[config.mk]
export PLATFORM = asap7
export DESIGN_NAME = tagger_edge_generator_flat
export DESIGN_NICKNAME = d
export VERILOG_FILES = /design/src/rtl/tagger_edge_generator_if.sv /design/src/rtl/tagger_edge_generator.sv /design/src/flat_wrapper.sv
export SDC_FILE = /design/constraint.sdc
export NUM_CORES = 1
export LEC_CHECK = 0
export ABC_CLOCK_PERIOD_IN_PS = 2230
export BUFFER_PORTS_ARGS = -buffer_cell BUFx2_ASAP7_75t_R
export CORE_ASPECT_RATIO = 0.5
export CORE_MARGIN = 1
export CORE_UTILIZATION = 25
export CORNER = WC
export DETAILED_ROUTE_END_ITERATION = 12
export GPL_ROUTABILITY_DRIVEN = 0
export HOLD_SLACK_MARGIN = 8.0
export SYNTH_ARGS = -nofsm -noshare
export SYNTH_HDL_FRONTEND = slang
export SYNTH_HIERARCHICAL = 1
export SYNTH_MINIMUM_KEEP_SIZE = 0
export SYNTH_SLANG_ARGS = --single-unit
[constraint.sdc]
# times in ps, capacitances in fF
create_clock -name clk -period 2230 [get_ports clk]
set_clock_uncertainty 15 [all_clocks]
set_input_delay 557.5 -clock clk [delete_from_list [all_inputs] [get_ports clk]]
set_output_delay 557.5 -clock clk [all_outputs]
set_load 5 [all_outputs]
[src/rtl/tagger_edge_generator_if.sv]
// tagger_edge_generator_if
//   Request channel into the edge generator. The producer schedules one
//   line edge per transfer: the coarse slot, the sample index inside that
//   slot and the line level from that sample onward.
//   req_valid / req_ready : valid/ready handshake, accepted when both high
//   req_time              : coarse slot of the edge (TIME_BITS)
//   req_subtime           : sample index within the slot (BITS)
//   req_level             : line level from the edge onward
interface tagger_edge_generator_if #(
  parameter int BITS      = 3,
  parameter int TIME_BITS = 16
);
  logic                 req_valid;
  logic                 req_ready;
  logic [TIME_BITS-1:0] req_time;
  logic [BITS-1:0]      req_subtime;
  logic                 req_level;

  modport master (output req_valid, req_time, req_subtime, req_level,
                  input  req_ready);
  modport slave  (input  req_valid, req_time, req_subtime, req_level,
                  output req_ready);
endinterface

[src/rtl/tagger_edge_generator.sv]
// tagger_edge_generator
//   Queues scheduled edge requests and, at the scheduled coarse slot, emits
//   one serializer word of N = 1<<BITS samples (bit 0 earliest).
//   Ports:
//     clk, rst_n   : clock, asynchronous active-low reset
//     req          : request channel (slave side of tagger_edge_generator_if)
//     time_now     : free-running coarse counter
//     samples      : sample word for the slot before time_now
//     line_level   : level at the end of the current word
//     late         : one-cycle pulse, head request missed its slot
//     fifo_count   : queue occupancy
//   Build option: define TAGGER_EDGE_GEN_LATE_APPLY_EN to apply a late head
//   at subtime 0 of the current slot; otherwise a late head is dropped.

// One sample lane: takes the new level at or after the edge subtime.
module tagger_edge_gen_lane #(
  parameter int BITS = 3,
  parameter int LANE = 0
) (
  input  logic [BITS-1:0] subtime,
  input  logic            edge_level,
  input  logic            prev_level,
  output logic            sample
);
  localparam logic [BITS:0] LANE_IDX = LANE[BITS:0];
  assign sample = ({1'b0, subtime} <= LANE_IDX) ? edge_level : prev_level;
endmodule

module tagger_edge_generator #(
  parameter int BITS       = 3,
  parameter int TIME_BITS  = 16,
  parameter int DEPTH_LOG2 = 3
) (
  input  logic                  clk,
  input  logic                  rst_n,
  tagger_edge_generator_if.slave req,
  output logic [TIME_BITS-1:0]  time_now,
  output logic [(1<<BITS)-1:0]  samples,
  output logic                  line_level,
  output logic                  late,
  output logic [DEPTH_LOG2:0]   fifo_count
);
  localparam int N     = 1 << BITS;
  localparam int DEPTH = 1 << DEPTH_LOG2;
  localparam logic [DEPTH_LOG2:0]   FULL_CNT = {1'b1, {DEPTH_LOG2{1'b0}}};
  localparam logic [DEPTH_LOG2:0]   CNT_ONE  = {{DEPTH_LOG2{1'b0}}, 1'b1};
  localparam logic [DEPTH_LOG2-1:0] PTR_ONE  = {{(DEPTH_LOG2-1){1'b0}}, 1'b1};
  localparam logic [TIME_BITS-1:0]  TIME_ONE = {{(TIME_BITS-1){1'b0}}, 1'b1};

  typedef struct packed {
    logic [TIME_BITS-1:0] t;
    logic [BITS-1:0]      sub;
    logic                 lvl;
  } entry_t;

  entry_t                  mem_q [DEPTH];
  logic [DEPTH_LOG2-1:0]   wr_ptr_q, wr_ptr_d, rd_ptr_q, rd_ptr_d;
  logic [DEPTH_LOG2:0]     count_q, count_d;
  logic                    push_q, push_d;
  logic [TIME_BITS-1:0]    time_q, time_d;
  logic [N-1:0]            samples_q, samples_d;
  logic                    line_q, line_d;
  logic                    late_q, late_d;

  entry_t                  head;
  logic                    head_vld;
  logic [TIME_BITS-1:0]    dt;
  logic                    push, pop, apply_now, is_late;
  logic [N-1:0]            edge_word;

  assign req.req_ready = (count_q != FULL_CNT);
  assign push          = req.req_valid && req.req_ready;

  // The entry written on the previous edge is held back one cycle, so a
  // lone freshly pushed entry is not yet visible at the head.
  assign head     = mem_q[rd_ptr_q];
  assign head_vld = (count_q != '0) && !(count_q == CNT_ONE && push_q);
  assign dt       = head.t - time_q;
  assign apply_now = head_vld && (dt == '0);
  // MSB set means the head lies in the past half of the wrapping timeline.
  assign is_late   = head_vld && dt[TIME_BITS-1];
  assign pop       = apply_now || is_late;

  for (genvar i = 0; i < N; i++) begin : g_lane
    tagger_edge_gen_lane #(.BITS(BITS), .LANE(i)) u_lane (
      .subtime    (head.sub),
      .edge_level (head.lvl),
      .prev_level (line_q),
      .sample     (edge_word[i])
    );
  end

  always_comb begin
    time_d    = time_q + TIME_ONE;
    samples_d = {N{line_q}};
    line_d    = line_q;
    late_d    = is_late;
    push_d    = push;
    wr_ptr_d  = push ? wr_ptr_q + PTR_ONE : wr_ptr_q;
    rd_ptr_d  = pop  ? rd_ptr_q + PTR_ONE : rd_ptr_q;
    count_d   = count_q;
    if (push && !pop) count_d = count_q + CNT_ONE;
    if (!push && pop) count_d = count_q - CNT_ONE;
    if (apply_now) begin
      samples_d = edge_word;
      line_d    = head.lvl;
    end
`ifdef TAGGER_EDGE_GEN_LATE_APPLY_EN
    if (is_late) begin
      samples_d = {N{head.lvl}};
      line_d    = head.lvl;
    end
`endif
  end

  always_ff @(posedge clk or negedge rst_n) begin
    if (!rst_n) begin
      time_q    <= '0;
      samples_q <= '0;
      line_q    <= 1'b0;
      late_q    <= 1'b0;
      count_q   <= '0;
      wr_ptr_q  <= '0;
      rd_ptr_q  <= '0;
      push_q    <= 1'b0;
    end else begin
      time_q    <= time_d;
      samples_q <= samples_d;
      line_q    <= line_d;
      late_q    <= late_d;
      count_q   <= count_d;
      wr_ptr_q  <= wr_ptr_d;
      rd_ptr_q  <= rd_ptr_d;
      push_q    <= push_d;
    end
  end

  // Storage needs no reset: occupancy and pointers define what is valid.
  always_ff @(posedge clk) begin
    if (push) mem_q[wr_ptr_q] <= '{t: req.req_time, sub: req.req_subtime, lvl: req.req_level};
  end

  assign time_now   = time_q;
  assign samples    = samples_q;
  assign line_level = line_q;
  assign late       = late_q;
  assign fifo_count = count_q;
endmodule

[src/flat_wrapper.sv]
// flat-port wrapper written by rule: the top's interface ports become plain ports
module tagger_edge_generator_flat 
#(
  parameter int BITS       = 3,
  parameter int TIME_BITS  = 16,
  parameter int DEPTH_LOG2 = 3
)
  (clk, rst_n, time_now, samples, line_level, late, fifo_count, req_req_valid, req_req_time, req_req_subtime, req_req_level, req_req_ready);
  tagger_edge_generator_if #(.BITS(BITS), .TIME_BITS(TIME_BITS)) req_i ();
  input  logic clk;
  input  logic rst_n;
  output logic [TIME_BITS-1:0] time_now;
  output logic [(1<<BITS)-1:0] samples;
  output logic line_level;
  output logic late;
  output logic [DEPTH_LOG2:0] fifo_count;
  input wire logic [$bits(req_i.req_valid)-1:0] req_req_valid;
  input wire logic [$bits(req_i.req_time)-1:0] req_req_time;
  input wire logic [$bits(req_i.req_subtime)-1:0] req_req_subtime;
  input wire logic [$bits(req_i.req_level)-1:0] req_req_level;
  output wire logic [$bits(req_i.req_ready)-1:0] req_req_ready;
  assign req_i.req_valid = req_req_valid;
  assign req_i.req_time = req_req_time;
  assign req_i.req_subtime = req_req_subtime;
  assign req_i.req_level = req_req_level;
  assign req_req_ready = req_i.req_ready;
  tagger_edge_generator #(.BITS(BITS), .TIME_BITS(TIME_BITS), .DEPTH_LOG2(DEPTH_LOG2)) u_core (.clk(clk), .rst_n(rst_n), .req(req_i), .time_now(time_now), .samples(samples), .line_level(line_level), .late(late), .fifo_count(fifo_count));
endmodule
==> metrics <==
largest family of logic cells by synthesized area=simple AND/OR/NAND/NOR gates; initial core utilization=0.252; R2R Path Start=u_core/rd_ptr_q[0]$_DFFE_PN0P_; most frequent cells in the layout=AO21x1 (181), DFFHQNx1 (160), NOR2x1 (146); Overflow after GRT=0; routed wire length=3030 um; layout filler cell count=2528; yosys warns=41; Die ar.=692 um2; top layer in use=M5; Slew headroom=0.108; post-route clock period utilization=0.526; crit path DAT=1260 ps; status=completed; Setup Fix Bufs, Post-CTS=0; vias per cell=7.14; DPL Wire Length=2070 um; Final ANT Viol Nets=0; drt pass-1 iters=4; slowest CP cell=BUFx2; peak supply drop=1060 uV; synthesis-to-layout area growth=10.0%; post-synthesis compound-gate area fraction=0.230; RSZ-0062 raised after global routing=false; CP Capture Type=register; Worst-Margin Slew=286 ps; Die Y=19.1 um; Ports=54; port buffer count=53; post-synthesis adder-cell area fraction=0.0117; DRC=0; worst setup path start=u_core/rd_ptr_q[0]$_DFFE_PN0P_; final hold vios=0; sequential area share after synthesis=0.415; Root Driver=BUFx8; min-delay src=u_core/time_now[0]$_DFF_PN0_; CTS tree=done; hold crit path type=reg2reg; commonest non-fill, non-tap cell in the layout=AO21x1; post-CTS resize count=0; vias=9565; vias in the first global route=8677; pre-CTS setup slack=1060 ps; routed wl M3=1450 um; wl on M2=1320 um; # rows=63; Synth Flop Type=DFFHQNx1; number of diodes=0; dpl cell area=153 um2; Netlist Area Pre-Place=146 um2; Critical Path Source Type=register; Simple-Gate Fraction of Synth Area=0.245; largest net degree at the start of global routing=71; pwr dens=3470 nW/um2; max incr delay on CP=129 ps; CP Cell Sequence=BUFx5 > INVx3 > BUFx2 > NAND2x1 > AO33x2 > OR3x1 > XNOR2x2 > AND3x1 > NOR3x1 > AOI211x1 > AND5x1 > AND5x2 > NOR2x2 > OR5x1 > OA211x2; H-tree Lvls=4; DR WL/cell=2.26 um; count of hold-fix buffers inserted at cts=0; clock-pin slew of the registers on the worst-case setup and hold paths=21 ps; WL M4=174 um; synthesized instance count=1108; iteration-0 DRC count of the detailed router=219; share of cells above drive strength 1=0.273; PnR worst setup slack=1056 ps; Max Transition Viols Final=0; asr flop ratio synth=0.188; first-pass GRT wire length=4620 um; TritonCTS buffer count=17; Synth cell types=42; WS Path Type=reg2reg; CTS sink count=197; minimum clock period=1174 ps; Clk Latency, worst-skew pair=115 ps; number of nets in the layout=1193; CORE AREA=581 um2; CP Max Fanout=70; Leak=1.72 uW; max-cap violation count=0; design area=161 um2; register bit count reported by yosys=197; xor/xnor share of the synthesized area=0.0406; Syn Area/Cell=0.132 um2; final setup violation count=0; GRT Total Usage=0.0527; clock tree buffer depth=2; Worst Path Required=2316 ps; Max Freq=852 MHz; Chip Width=36.2 um; Final TNS setup=0 ps
==> cell families after synthesis <==
kind of cell / Yosys count
adder cells (fa/ha/maj): 13
flip-flops: 197
buffers and inverters: 140
other: 1
AO/OA/AOI/OAI: 325
XOR/XNOR: 37
AND/OR/NAND/NOR: 395
==> worst paths after layout <==
kind	end	slack (ps)	cells after the start
worst max-delay path	u_core/fifo_count[2]$_DFFE_PN0P_	1056	15
worst min-delay path	u_core/time_now[0]$_DFF_PN0_	82	0
worst max register to register	u_core/fifo_count[2]$_DFFE_PN0P_	1056	15
worst min register to register	u_core/time_now[0]$_DFF_PN0_	82	0
min in group asynchronous	u_core/wr_ptr_q[0]$_DFFE_PN0P_	448	1
max in group asynchronous	u_core/samples[4]$_DFF_PN0_	1596	2
==> metrics by stage <==
step                      utilization  total power (uW)  cells  hold slack [ps]
after floorplan                     -               444   1144             76.6
after global placement          0.262               472   1309             83.1
after detailed placement        0.262               473   1309             82.3
after CTS                       0.277               559   1340             82.3
after global routing            0.277               579   1340             84.7
final                           0.277               558   1340             81.9
==> report_power, final <==
group	internal, uW	switching, uW
clock network	50.1	36.3
logic	151	143
registers	148	28.8
==> critical path: cells and delay by family (launching register included) <==
family / cells / cell delay [ps]
and+or+nand+nor: 8 / 488
AOI/OAI and AO/OA: 3 / 147
xor gates and xnor gates: 1 / 67
DFF: 1 / 85
buffers and inverters: 3 / 330
==> registers in the layout (all words and copies together) (netlist names) <==
signal             count
u_core/fifo_count      4
u_core/late            1
u_core/line_level      1
u_core/mem_q         160
u_core/push_q          1
u_core/rd_ptr_q        3
u_core/samples         8
u_core/time_now       16
u_core/wr_ptr_q        3
==> routing by layer <==
| metal | up-vias | GRT usage |
|---|---|---|
| M1 | 3826 | - |
| M2 | 5306 | 0.126 |
| M3 | 357 | 0.105 |
| M4 | 76 | 0.0111 |
| M5 | 0 | 0.0139 |
| M6 | 0 | 0 |
| M7 | - | 0 |
==> area by class of cell <==
cell class	instances	area [um2]	share of cell area
inverter	80	3.54	0.0220
tap	158	4.61	0.0286
sequential	197	60.7	0.377
timing repair buffer	67	4.97	0.0309
tie	37	1.62	0.0101
multi-input combinational	770	77.1	0.479
clock inverter	10	2.20	0.0137
clock buffer	21	6.27	0.0389
==> synth_stat cells (4+ instances only) <==
cell type	count	area, um2
BUFx2	44	3.21
NAND2x1	108	9.45
MAJx2	13	1.71
DFFASRHQNx1	37	14.0
DFFHQNx1	160	46.7
AO21x2	6	0.612
INVx1	78	3.41
OAI21x1	24	2.80
AND2x2	36	3.15
AO33x2	13	1.90
OA211x2	48	5.60
OR4x1	4	0.408
OR3x1	32	2.80
OR2x2	26	2.27
AND4x1	14	1.43
AO21x1	181	15.8
BUFx3	9	0.787
OA21x2	32	3.27
NOR2x1	146	12.8
BUFx6f	4	0.583
AOI21x1	6	0.700
NOR3x1	5	0.802
XNOR2x2	35	5.61
AO31x2	4	0.933
AND3x1	14	1.22
No activity file was read; power rests on OpenSTA's default activity.
